$ cat src/rtl/mem_wb_skid_pkg.sv
// Shared types and constants for the MEM/WB skid stage.
// Imported by the payload slot and the stage top.
package mem_wb_skid_pkg;

    typedef enum logic [1:0] {
        S_EMPTY = 2'd0,
        S_ONE   = 2'd1,
        S_TWO   = 2'd2
    } state_t;

    localparam logic ZERO_BIT      = 1'b0;
    localparam logic WRITE_DISABLE = 1'b0;

    function automatic logic [1:0] occupancy(input state_t s);
        return s;
    endfunction

endpackage

$ cat src/rtl/mem_wb_slot.sv
// One LANES-wide writeback payload register with clear, load and
// the optional x0-write mask applied at capture.
import mem_wb_skid_pkg::*;

module mem_wb_slot #(
    parameter int DATA_W    = 32,
    parameter int ADDR_W    = 5,
    parameter int LANES     = 1,
    parameter int ZERO_MASK = 1
) (
    input  logic                    clk,
    input  logic                    i_clr,
    input  logic                    i_load,
    input  logic [LANES*DATA_W-1:0] i_data,
    input  logic [LANES*ADDR_W-1:0] i_addr,
    input  logic [LANES-1:0]        i_en,
    output logic [LANES*DATA_W-1:0] o_data,
    output logic [LANES*ADDR_W-1:0] o_addr,
    output logic [LANES-1:0]        o_en
);

    logic [LANES-1:0] w_en;

    // A write to x0 is architecturally a no-op, so drop its enable.
    always_comb begin
        w_en = i_en;
        for (int k = 0; k < LANES; k++) begin
            if (ZERO_MASK != 0 && i_addr[k*ADDR_W +: ADDR_W] == '0) begin
                w_en[k] = ZERO_BIT;
            end
        end
    end

    always_ff @(posedge clk) begin
        if (i_clr) begin
            o_data <= '0;
            o_addr <= '0;
            o_en   <= {LANES{WRITE_DISABLE}};
        end else if (i_load) begin
            o_data <= i_data;
            o_addr <= i_addr;
            o_en   <= w_en;
        end
    end

endmodule

$ cat src/rtl/mem_wb_skid.sv
// MEM/WB stage register with a 2-entry skid buffer, flush and
// occupancy; in_ready_o is registered to cut the WB->MEM path.
import mem_wb_skid_pkg::*;

module mem_wb_skid #(
    parameter int DATA_W    = 32,
    parameter int ADDR_W    = 5,
    parameter int LANES     = 1,
    parameter int ZERO_MASK = 1
) (
    input  logic                    clk,
    input  logic                    rst,
    input  logic                    flush_i,
    input  logic                    in_valid_i,
    output logic                    in_ready_o,
    input  logic [LANES*DATA_W-1:0] rd_data_i,
    input  logic [LANES*ADDR_W-1:0] rd_addr_i,
    input  logic [LANES-1:0]        rd_enable_i,
    output logic                    out_valid_o,
    input  logic                    out_ready_i,
    output logic [LANES*DATA_W-1:0] rd_data_o,
    output logic [LANES*ADDR_W-1:0] rd_addr_o,
    output logic [LANES-1:0]        rd_enable_o,
    output logic [1:0]              count_o
);

    state_t r_state;
    logic   r_out_valid;
    logic   r_in_ready;
    logic   [1:0] r_count;

    logic w_clr, w_accept, w_take;
    logic w_empty, w_one, w_two;
    logic w_main_load, w_main_clr;
    logic w_skid_load, w_skid_clr;

    logic [LANES*DATA_W-1:0] w_skid_data, w_main_data;
    logic [LANES*ADDR_W-1:0] w_skid_addr, w_main_addr;
    logic [LANES-1:0]        w_skid_en, w_main_en;

    assign w_clr    = rst | flush_i;
    assign w_accept = in_valid_i & r_in_ready;
    assign w_take   = r_out_valid & out_ready_i;
    assign w_empty  = (r_state == S_EMPTY);
    assign w_one    = (r_state == S_ONE);
    assign w_two    = (r_state == S_TWO);

    assign w_main_load = ~w_clr & ((w_empty & w_accept) |
                                   (w_one & w_accept & w_take) |
                                   (w_two & w_take));
    // Main is cleared when it drains so idle outputs read as zero.
    assign w_main_clr  = w_clr | (w_one & ~w_accept & w_take);
    assign w_skid_load = ~w_clr & w_one & w_accept & ~w_take;
    assign w_skid_clr  = w_clr | (w_two & w_take);

    assign w_main_data = w_two ? w_skid_data : rd_data_i;
    assign w_main_addr = w_two ? w_skid_addr : rd_addr_i;
    assign w_main_en   = w_two ? w_skid_en   : rd_enable_i;

    mem_wb_slot #(
        .DATA_W(DATA_W), .ADDR_W(ADDR_W),
        .LANES(LANES), .ZERO_MASK(ZERO_MASK)
    ) u_skid (
        .clk(clk), .i_clr(w_skid_clr), .i_load(w_skid_load),
        .i_data(rd_data_i), .i_addr(rd_addr_i), .i_en(rd_enable_i),
        .o_data(w_skid_data), .o_addr(w_skid_addr), .o_en(w_skid_en)
    );

    mem_wb_slot #(
        .DATA_W(DATA_W), .ADDR_W(ADDR_W),
        .LANES(LANES), .ZERO_MASK(ZERO_MASK)
    ) u_main (
        .clk(clk), .i_clr(w_main_clr), .i_load(w_main_load),
        .i_data(w_main_data), .i_addr(w_main_addr), .i_en(w_main_en),
        .o_data(rd_data_o), .o_addr(rd_addr_o), .o_en(rd_enable_o)
    );

    always_ff @(posedge clk) begin
        if (w_clr) begin
            r_state     <= S_EMPTY;
            r_out_valid <= 1'b0;
            r_in_ready  <= 1'b1;
            r_count     <= occupancy(S_EMPTY);
        end else begin
            unique case (1'b1)
                w_empty: if (w_accept) begin
                    r_state     <= S_ONE;
                    r_out_valid <= 1'b1;
                    r_count     <= occupancy(S_ONE);
                end
                w_one: if (w_accept && !w_take) begin
                    r_state    <= S_TWO;
                    r_in_ready <= 1'b0;
                    r_count    <= occupancy(S_TWO);
                end else if (!w_accept && w_take) begin
                    r_state     <= S_EMPTY;
                    r_out_valid <= 1'b0;
                    r_count     <= occupancy(S_EMPTY);
                end
                w_two: if (w_take) begin
                    r_state    <= S_ONE;
                    r_in_ready <= 1'b1;
                    r_count    <= occupancy(S_ONE);
                end
                default: begin
                    r_state     <= S_EMPTY;
                    r_out_valid <= 1'b0;
                    r_in_ready  <= 1'b1;
                    r_count     <= occupancy(S_EMPTY);
                end
            endcase
        end
    end

    assign out_valid_o = r_out_valid;
    assign in_ready_o  = r_in_ready;
    assign count_o     = r_count;

endmodule

$ cat config.mk
export PLATFORM = asap7
export DESIGN_NAME = mem_wb_skid
export DESIGN_NICKNAME = d
export VERILOG_FILES = /design/src/rtl/mem_wb_skid_pkg.sv /design/src/rtl/mem_wb_slot.sv /design/src/rtl/mem_wb_skid.sv
export SDC_FILE = /design/constraint.sdc
export NUM_CORES = 1
export LEC_CHECK = 0
export BUFFER_PORTS_ARGS = -buffer_cell BUFx4_ASAP7_75t_R
export CAP_MARGIN = 10
export CORE_MARGIN = 1
export CORE_UTILIZATION = 30
export CORNER = BC
export DETAILED_ROUTE_END_ITERATION = 7
export PLACE_DENSITY_LB_ADDON = 0.15
export SYNTH_ARGS = -nofsm -noshare
export SYNTH_HDL_FRONTEND = slang
export SYNTH_SLANG_ARGS = --single-unit
$ cat constraint.sdc
# times in ps, capacitances in fF
create_clock -name clk -period 180 [get_ports clk]
set_input_delay 18 -clock clk [delete_from_list [all_inputs] [get_ports clk]]
set_output_delay 18 -clock clk [all_outputs]
set_load 2 [all_outputs]
* Word-level counts from Yosys, hierarchy flattened
Index checks and enable logic that the tools add are counted.
** Storage, ports and cells
- Register bits :: 80
- Input bits :: 43
** Cells by class
- Eq/ne operators :: 8
- Mux-type cells :: 17
- Bitwise logic cells :: 22
- Reduce and logical (&&, ||, !) cells :: 10
** Operators with widths (count)
- 32-bit two-way mux :: 1
- 1-bit AND :: 12
- 5-bit logical NOT :: 2
- 1-bit two-way mux :: 8
- 2-bit two-way mux :: 4
- 2-bit != test, second input constant :: 3
- 1-bit case mux with 3 select lines :: 2
- 2-bit case mux with 3 select lines :: 1
- 3-bit AND reduction :: 2
- 5-bit two-way mux :: 1
- 1-bit NOT :: 5
- 1-bit OR :: 5
- 2-bit by 1-bit != test with 1-bit output, second input constant :: 2
- 4-bit AND reduction :: 1
- 3-bit by 1-bit != test with 1-bit output, second input constant :: 1
- 2-bit by 1-bit equality test with 1-bit output, second input constant :: 1
- 2-bit equality test, second input constant :: 1
- 1-bit logical AND :: 2
- 1-bit logical NOT :: 2
- 2-bit logical NOT :: 1

* Depth between registers and ports, before layout
Gate-level depths: netlist of run 1.
- Depth after elaboration :: 6
- Gate-level depth with buffers :: 7

* By module
A second synthesis of run 1 with hierarchy kept.
** Second synthesis, totals
- Cell total of the unflattened synthesis :: 535
- Area, all modules :: 63.613 um2
** Modules (own cells, without submodules)
- mem_wb_slot :: instances 2, cells each 204, area an instance 25.150 um2, sequential area each 11.081 um2
- mem_wb_skid :: instances 1, cells each 127, area an instance 13.312 um2, sequential area each 1.166 um2

* Least setup slack after synthesis of run 1
OpenSTA, ideal clock, no wires.
- Path kind :: reg-to-reg
- From :: reg, netlist name count_o[1]
- To :: reg u_main.o_addr[0]
- Arrival :: 178.9 ps
- Setup slack :: -14.0 ps
- Stages on the path, launching flop included :: 8
- Path through :: DFFHQNx1 -> INVx2 -> AND2x2 -> AO32x1 -> NAND2x1 -> BUFx3 -> BUFx3 -> OA211x2
** RTL lines
- end signal: assignment :: line mem_wb_slot.sv:41 : o_addr <= i_addr;
- end: declaration :: line mem_wb_slot.sv:18 : output logic [LANES*ADDR_W-1:0] o_addr,

* Worst setup path in the final report of run 1
- From :: reg r_out_valid, in the netlist out_valid_o
- To :: reg u_main.o_data[3]
** Between the ends
- Longest elaborated chain between the ends :: 5
** RTL lines
- start: declaration :: line mem_wb_skid.sv:28 : logic r_out_valid;
- start signal: assignment :: line mem_wb_skid.sv:81 : r_out_valid <= 1'b0;
- start signal: assignment :: line mem_wb_skid.sv:88 : r_out_valid <= 1'b1;
- start signal: assignment :: line mem_wb_skid.sv:97 : r_out_valid <= 1'b0;
- 1-bit AND (*) :: line mem_wb_skid.sv:43 : assign w_take = r_out_valid & out_ready_i;
- 1-bit AND :: line mem_wb_skid.sv:49 : (w_one & w_accept & w_take) |
- 1-bit OR :: line mem_wb_skid.sv:48 : assign w_main_load = ~w_clr & ((w_empty & w_accept) |
- 1-bit OR :: line mem_wb_skid.sv:49
- 1-bit AND :: line mem_wb_skid.sv:48
- end signal: assignment :: line mem_wb_slot.sv:40 : o_data <= i_data;
- end: declaration :: line mem_wb_slot.sv:17 : output logic [LANES*DATA_W-1:0] o_data,
Every way passes the cells marked *; elsewhere a longest branch is shown, timed or not.
A chain may end at the register's enable or synchronous reset.

==> impl_metrics.py, run 1 <==
metrics = {
    "status": {
        "outcome": "complete, no violations",
    },
    "global_routing": {
        "gr-total-overflow": 0,
        "grt_pass1_vias": 4305,
        "grt_max_degree": 38,
        "grt_first_pass_wirelength_um": 2210,
        "grtUsageTotal_pct": 7.13,
    },
    "final_layout": {
        "drive_gt1_share_pct": 42.7,
        "seqCellArea_um2": 23.3,
        "layout.nets": 603,
        "area_growth_pct": 25.6,
        "stdcell_count": 665,
        "multi_input_area_um2": 25.8,
        "n_fill_cell": 927,
        "diodes": 0,
        "final_util_pct": 38.3,
    },
    "timing": {
        "rsz0062_at_grt": "true",
        "fin_ws_ps": 1.35,
        "worst_pin_slew_ps": 48.2,
        "fin_skew_ps": 2.97,
        "fin_crit_sh_pct": 99.3,
        "maxSlewViolCount": 0,
        "fmaxAchievable_ghz": 5.60,
        "hold_viol": 0,
        "hold_ws_ps": 7.90,
        "setup_viol": 0,
        "slew_headroom_pct": 84.9,
        "min_period_ps": 179,
    },
    "power_and_ir_drop": {
        "power.density_nw_per_um2": 19600,
        "leakage_uw": 0.0493,
        "ir_drop_uv": 5230,
    },
    "critical_path": {
        "worstSetupStartpointType": "register",
        "worstSetupStartpoint": "out_valid_o",
        "crit_type": "reg -> reg",
        "rrSetupSlack_ps": 1,
        "end_kind": "register",
        "worstPathRequired_ps": 227,
        "reg2reg_from": "out_valid_o",
        "critPathMaxFanout": 26,
        "arrival_ps": 226,
    },
    "detailed_routing": {
        "viasPerCell": 6.98,
        "dr.pass1.iters": 2,
        "first_iter_violations": 109,
        "route.detailed.drc": 0,
        "via_count": 4641,
        "wl_um": 1460,
        "wl_m2_um": 605,
        "wl_m4_um": 107,
        "wl_per_cell_um": 2.19,
        "wl_m3_um": 691,
        "drtAntennaViolNets": 0,
    },
    "job": {
        "cap_viol_max_count": 0,
    },
    "synth": {
        "synthCells": 467,
        "synth-seq-cells": 80,
        "seq_area_frac_synth_pct": 41.5,
        "ys_types": 25,
        "synth.net_count": 510,
        "syn_area_per_cell_um2": 0.120,
        "mappedNetlistArea_um2": 56.2,
        "ys.warnings.count": 1,
    },
    "floorplanning": {
        "num_rows": 50,
        "initial_utilization_pct": 30.5,
        "die_y_um": 15.7,
        "fp.dieW_um": 15.7,
        "coreArea_um2": 184,
        "io_pins": 85,
        "fp.dieArea_um2": 246,
    },
    "clock_network": {
        "clockBufferDepth": 2,
        "clock-sinks": 80,
        "numCtsBuffers": 9,
        "clk_latency_ps": 48,
        "post_cts.repair.setup_buffers": 0,
        "cts_tree": "done",
        "htreeDepth": 3,
        "cts_root_buf": "BUFx4",
        "clkTransAtPathRegs_ps": 19,
    },
    "min_path": {
        "worstHoldPathType": "in -> reg",
        "hold_start": "rd_data_i[0]",
    },
    "placement": {
        "place_inst": 646,
        "hpwlAfterDp_um": 982,
        "io_buffers": 84,
        "gp_congestion": 0.534,
        "place_ws_ps": -2.61,
    },
}
==> power by group <==
| group | total (µW) | switching (µW) | internal (µW) |
|---|---|---|---|
| Combinational | 219 | 103 | 115 |
| Sequential | 692 | 5.02 | 687 |
| Clock | 472 | 234 | 237 |
==> cell usage after synthesis <==
cell | count | share of area [%]
OR2x2 | 2 | 0.31
AO21x2 | 1 | 0.18
INVx3 | 2 | 0.26
AND2x2 | 6 | 0.93
INVx2 | 1 | 0.10
AOI21x1 | 1 | 0.21
BUFx3 | 4 | 0.62
OR3x1 | 37 | 5.8
NAND2x1 | 7 | 1.1
BUFx12f | 2 | 0.93
BUFx4f | 1 | 0.21
OR5x1 | 1 | 0.21
OA21x2 | 6 | 1.1
OR4x1 | 1 | 0.18
DFFHQNx1 | 80 | 41
BUFx2 | 36 | 4.7
AND3x1 | 37 | 5.8
INVx1 | 77 | 6.0
AO21x1 | 77 | 12
OAI21x1 | 1 | 0.21
OA211x2 | 78 | 16
AO32x1 | 2 | 0.41
BUFx6f | 1 | 0.26
NOR2x1 | 5 | 0.78
AND5x1 | 1 | 0.21
==> worst max-delay path: stages, from the launching register on <==
cell,delay [ps]
DFFHQNx1,45
INVx3,8
AO21x2,20
AO32x2,32
BUFx6f,22
AO21x1,19
OA211x2,25
==> final timing paths <==
check / end / depth (start not counted)
max: u_main.o_data[3] / 6
min: u_main.o_data[0] / 3
max reg2reg: u_main.o_data[3] / 6
min reg2reg: u_skid.o_data[27] / 2
==> sequential cells by signal (all words and copies together) (netlist names) <==
name	flops
u_skid.o_addr	5
u_main.o_data	32
u_main.o_en	1
u_main.o_addr	5
u_skid.o_data	32
out_valid_o	1
u_skid.o_en	1
in_ready_o	1
count_o	2
==> stage by stage <==
step	power (µW)	TNS, ps	area, µm²
floorplan	856	-563	56.5
global placement	932	-27.4	68.2
detailed placement	931	-46.6	68.2
finish	1380	0	70.7
global route	1420	-24.0	70.7
CTS	1380	0	70.1
==> cell type report <==
cell class | instances | area share (%)
inverters | 80 | 5.08
multi-input cells | 263 | 36.5
clock buffers | 15 | 2.50
clock inverters | 1 | 0.103
well taps | 100 | 4.13
repair buffers | 126 | 18.7
flip-flops and latches | 80 | 33.0
==> cell families after synthesis <==
family          count (synthesis)  share of synthesized area, %
compound gates                166                          30.3
buf+inv                       124                          13.0
flops                          80                          41.5
simple gates                   97                          15.2
==> what timing repair did <==
item | CTS | global route
endpoints found under the hold margin | 1 | 0
resized for setup | 0 | 13
hold buffers | 1 | 0
endpoints found under the setup margin | 0 | 64
==> cells in the final DEF (no fill, tap or decap), drive strengths merged <==
master / netlist / final
AND5: 1 / 1
OA211: 78 / 78
BUF: 44 / 141
OA21: 6 / 6
OR5: 1 / 1
AO21: 78 / 78
OAI21: 1 / 1
DFFHQN: 80 / 80
AND3: 37 / 37
NOR2: 5 / 5
AND2: 6 / 6
NAND2: 7 / 7
INV: 80 / 81
AO32: 2 / 2
AOI21: 1 / 1
OR4: 1 / 1
OR3: 37 / 37
OR2: 2 / 2
==> per-layer routing <==
layer / global-route usage (%) / part of all wire, % / vias up
M7: 0 / 0 / -
M5: 2.23 / 3.5 / 0
M2: 15.7 / 42 / 2543
M3: 14.1 / 47 / 244
M4: 2.65 / 7.3 / 58
M1: - / - / 1796
M6: 0 / 0 / 0
Power figures use the tool's default switching activity.
==> inputs of run 2 (changes only) <==
- CORE_ASPECT_RATIO: unset -> 0.9
- CORE_UTILIZATION: 30 -> 25
==> run 2 against run 1 <==
  * The flow now finishes with violations (negative setup slack)
  * Sequential share of layout area decreased by 1.0 points
  * Sequential cell count unchanged
  * Critical path depth stayed put
  * Cell count grew 1.4%
  * Combinational power rose by 4%
  * Worst hold slack got worse by 1.1 ps
  * Largest cell class unchanged
  * Global-route usage shrank 0.73 points
  * Critical path type unchanged
  * Setup slack worse by 8.0 ps
  * Largest power group unchanged
==> impl_metrics.py, run 2 (same netlist as run 1, synthesis figures left out) <==
metrics = {
    "timing": {
        "rsz0062_at_grt": "true",
        "setup_viol": 47,
        "fin_crit_sh_pct": 104,
        "worst_pin_slew_ps": 47.1,
        "fin_skew_ps": 2.36,
        "min_period_ps": 187,
        "slew_headroom_pct": 85.3,
        "fin_ws_ps": -6.70,
        "hold_viol": 0,
        "maxSlewViolCount": 0,
        "fmaxAchievable_ghz": 5.36,
    },
    "critical_path": {
        "crit_type": "reg -> reg",
        "cp_slowest_stage_delay_ps": 40,
        "arrival_ps": 228,
        "worstPathRequired_ps": 222,
        "worstSetupStartpointType": "register",
        "cp_cell_sequence": "BUFx3 -> AO21x2 -> AO32x2 -> NAND2x2 -> BUFx6f -> OA211x2",
        "critPathMaxFanout": 13,
        "cp_slowest_cell": "DFFHQNx1",
        "end_kind": "register",
    },
    "clock_network": {
        "clock-sinks": 80,
        "cts_tree": "done",
        "clkTransAtPathRegs_ps": 18,
        "htreeDepth": 3,
        "cts_root_buf": "BUFx4",
        "numCtsBuffers": 9,
        "clk_latency_ps": 48,
        "clockBufferDepth": 2,
    },
    "placement": {
        "io_buffers": 84,
        "hpwlAfterDp_um": 1030,
        "gp_congestion": 0.524,
    },
    "floorplanning": {
        "io_pins": 85,
        "fp.dieArea_um2": 289,
        "coreArea_um2": 221,
        "initial_utilization_pct": 25.4,
        "fp.dieW_um": 17.8,
        "num_rows": 52,
        "die_y_um": 16.2,
    },
    "detailed_routing": {
        "wl_per_cell_um": 2.28,
        "dr.pass1.iters": 4,
        "via_count": 4599,
        "viasPerCell": 6.82,
        "drtAntennaViolNets": 0,
        "wl_um": 1540,
        "route.detailed.drc": 0,
        "first_iter_violations": 109,
    },
    "final_layout": {
        "final_util_pct": 32.9,
        "layout.nets": 608,
        "final_common_cell": "BUFx4",
        "reg_top3": "u_main.o_data x32, u_skid.o_data x32",
        "final_cell_mix": "93 x BUFx4, 80 x DFFHQNx1, 78 x OA211x2",
        "area_growth_pct": 29.7,
        "drive_gt1_share_pct": 43.2,
        "diodes": 0,
    },
    "global_routing": {
        "grt_first_pass_wirelength_um": 2310,
        "grt_max_degree": 38,
        "grt_pass1_vias": 4220,
        "grtUsageTotal_pct": 6.40,
        "gr-total-overflow": 0,
    },
    "job": {
        "cap_viol_max_count": 0,
    },
    "power_and_ir_drop": {
        "power.density_nw_per_um2": 21100,
        "leakage_uw": 0.0527,
        "fin_total_pwr_uw": 1540,
        "ir_drop_uv": 5610,
    },
    "status": {
        "outcome": "finished with violations",
        "failed_checks": "negative setup slack",
    },
    "min_path": {
        "worstHoldPathType": "in -> reg",
    },
}
[run 2: critical path, delay by kind of cell, from the launching register on]
kind                   cells  cell delay [ps]
AOI/OAI and AO/OA          3               77
DFF                        1               40
buffers and inverters      2               38
and+or+nand+nor            1               20
[run 2: through the flow]
step | instance area [µm²] | hold WS (ps) | setup slack, ps | setup TNS [ps] | std cells
final | 72.9 | 6.78 | -6.70 | -182 | 674
after floorplan | 56.5 | 29.1 | -10.5 | -563 | 467
after detailed placement | 68.2 | 48.3 | -6.69 | -226 | 648
after global placement | 68.2 | 47.9 | -6.95 | -205 | 648
after CTS | 71.8 | 4.54 | -3.32 | -37.8 | 669
after global routing | 72.9 | 4.79 | -11.6 | -416 | 674
[run 2: path summary, 6_finish.rpt]
kind	start	end	slack (ps)	cells past startpoint
min	in_valid_i	in_ready_o	7	5
min reg2reg	u_skid.o_data[25]	u_skid.o_data[25]	52	2
max reg2reg	count_o[0]	u_main.o_data[26]	-7	6
max	count_o[0]	u_main.o_data[26]	-7	6
[run 2: what timing repair did]
item | 4_1_cts | 5_1_grt
resized for setup | 17 | 15
cloned | 3 | 2
pin swaps | 4 | 7
hold endpoints to repair | 1 | 0
endpoints found under the setup margin | 29 | 70
setup buffers | 1 | 3
hold buffers | 1 | 0
[run 2: power breakdown]
group,switching [µW],internal (µW)
Clock,249,370
Sequential,4.77,686
Combinational,106,123
[run 2: per-layer routing]
metal	wire, µm	global-route usage, %	vias up	part of all wire [%]
M6	0	0	0	0
M7	0	0	-	0
M1	-	-	1806	-
M2	670	15.0	2502	44
M4	110	2.31	57	7.1
M3	701	12.0	234	46
M5	56	2.06	0	3.6
[run 2: cell type report]
type	count	area, µm²
Clock buffer	15	2.49
Clock inverter	1	0.0729
Fill cell	1065	148
Inverter	80	3.63
Multi-Input combinational cell	263	25.8
Sequential cell	80	23.3
Tap cell	104	3.03
Timing Repair Buffer	131	14.6
==> inputs of run 3 (changes only) <==
- PLACE_DENSITY: unset -> 0.46
- PLACE_DENSITY_LB_ADDON: 0.15 -> unset
==> run 3 against run 2 <==
  * The flow still finishes with violations (negative setup slack)
  * Cell count decreased by 0.89%
  * Global-route usage hardly changed
  * Core utilization down 0.83 points
  * Critical endpoint is now u_main.o_en
  * Largest cell class unchanged
  * Largest power group unchanged
==> impl_metrics.py, run 3 (same netlist as run 1, synthesis figures left out) <==
metrics = {
    "final_layout": {
        "final_common_cell": "BUFx4",
        "final_cell_mix": "93 x BUFx4, 79 x DFFHQNx1, 78 x OA211x2",
        "drive_gt1_share_pct": 42.7,
        "reg_top3": "u_main.o_data x32, u_skid.o_data x32",
        "diodes": 0,
        "n_fill_cell": 1085,
        "area_growth_pct": 26.4,
        "final_area_um2": 71.1,
        "layout.nets": 603,
    },
    "detailed_routing": {
        "wl_m3_um": 684,
        "wl_m2_um": 665,
        "route.detailed.drc": 0,
        "first_iter_violations": 86,
        "highest_layer": "M5",
        "wl_per_cell_um": 2.26,
        "wl_m4_um": 118,
        "drtAntennaViolNets": 0,
        "via_count": 4595,
        "viasPerCell": 6.88,
        "dr.pass1.iters": 3,
        "wl_um": 1510,
    },
    "clock_network": {
        "cts_tree": "done",
        "numCtsBuffers": 9,
        "cts_root_buf": "BUFx4",
        "clkTransAtPathRegs_ps": 20,
        "clk_latency_ps": 49,
        "htreeDepth": 3,
        "clock-sinks": 80,
        "clockBufferDepth": 2,
    },
    "power_and_ir_drop": {
        "pwr-share-seq_pct": 50.6,
        "ir_drop_uv": 5240,
        "combPwrFrac_pct": 16.1,
        "fin_total_pwr_uw": 1370,
        "power.density_nw_per_um2": 19200,
        "sw_frac_of_total_pct": 26.0,
        "p_int_uw": 1010,
        "p_switching_uw": 355,
        "pwr-share-clk_pct": 33.2,
        "leakage_uw": 0.0501,
    },
    "timing": {
        "fin_crit_sh_pct": 102,
        "fin_ws_ps": -3.90,
        "rsz0062_at_grt": "true",
        "maxSlewViolCount": 0,
        "fmaxAchievable_ghz": 5.44,
        "setup-tns-final_ps": -17.3,
        "fin_skew_ps": 3.40,
        "hold_viol": 0,
        "worst_pin_slew_ps": 49.8,
        "min_period_ps": 184,
        "slew_headroom_pct": 84.4,
        "setup_viol": 15,
    },
    "critical_path": {
        "crit_type": "reg -> reg",
        "end_kind": "register",
        "critPathMaxFanout": 14,
        "worstPathRequired_ps": 228,
        "worstSetupStartpointType": "register",
        "arrival_ps": 232,
    },
    "placement": {
        "io_buffers": 84,
        "gp_congestion": 0.525,
        "dpl-instance-area_um2": 68.0,
        "hpwlAfterDp_um": 1030,
    },
    "floorplanning": {
        "num_rows": 52,
        "fp.dieW_um": 17.8,
        "io_pins": 85,
        "coreArea_um2": 221,
        "initial_utilization_pct": 25.4,
        "fp.dieArea_um2": 289,
        "die_y_um": 16.2,
    },
    "global_routing": {
        "grtUsageTotal_pct": 6.36,
        "grt_max_degree": 33,
        "grt_pass1_vias": 4226,
        "grt_first_pass_wirelength_um": 2300,
        "gr-total-overflow": 0,
    },
    "status": {
        "outcome": "finished with violations",
        "failed_checks": "negative setup slack",
    },
    "job": {
        "cap_viol_max_count": 0,
    },
    "min_path": {
        "worstHoldPathType": "in -> reg",
    },
}
run 3: what timing repair did:
item | in CTS | in global routing
setup endpoints to repair | 44 | 68
gates resized for setup | 19 | 3
hold buffers | 1 | 0
cloned | 4 | 0
pin swaps | 4 | 2
setup buffers | 3 | 0
endpoints found under the hold margin | 1 | 0
run 3: per-layer routing:
layer / track usage [%] / up-vias
M2: 15.2 / 2524
M7: 0 / -
M5: 1.42 / 0
M6: 0 / 0
M1: - / 1795
M4: 2.63 / 51
M3: 11.8 / 225
run 3: area by class of cell:
cell class,count,area [µm²],area share [%]
clock buffers,11,1.39,1.95
clock inverters,4,0.321,0.451
inverters,80,3.57,5.03
multi-input cells,263,25.9,36.4
flip-flops and latches,80,23.3,32.8
well taps,104,3.03,4.27
repair buffers,126,13.6,19.1
run 3: worst paths after layout:
| check | from | endpoint | slack, ps | cells after the start |
|---|---|---|---|---|
| worst max-delay path | count_o[0] | u_main.o_en | -4 | 6 |
| worst min register to register | u_skid.o_data[25] | u_skid.o_data[25] | 52 | 2 |
| worst max register to register | count_o[0] | u_main.o_en | -4 | 6 |
| worst min-delay path | rd_data_i[17] | u_main.o_data[17] | 7 | 3 |
run 3: metrics by stage:
step / hold slack (ps) / utilization, % / std cells / worst slack, ps
floorplan: 29.1 / - / 467 / -10.5
global placement: 48.2 / 30.7 / 646 / -8.11
detailed placement: 48.2 / 30.7 / 646 / -9.11
CTS: 5.82 / 32.1 / 668 / -1.90
global route: 4.35 / 32.1 / 668 / -7.63
finish: 7.25 / 32.1 / 668 / -3.90
run 3: power by group through the flow:
stage,clock (µW),combinational [µW],sequential [µW]
global route,484,232,691
global placement,0,214,718
finish,454,220,692
floorplan,0,139,717
detailed placement,0,215,718
CTS,465,223,691
run 3: critical path, stage by stage (launching register included):
cell and delay [ps]:
DFFHQNx2 51, BUFx4f 25, BUFx3 25, AND3x1 16
AO21x1 15, OA211x2 25, OA211x2 22
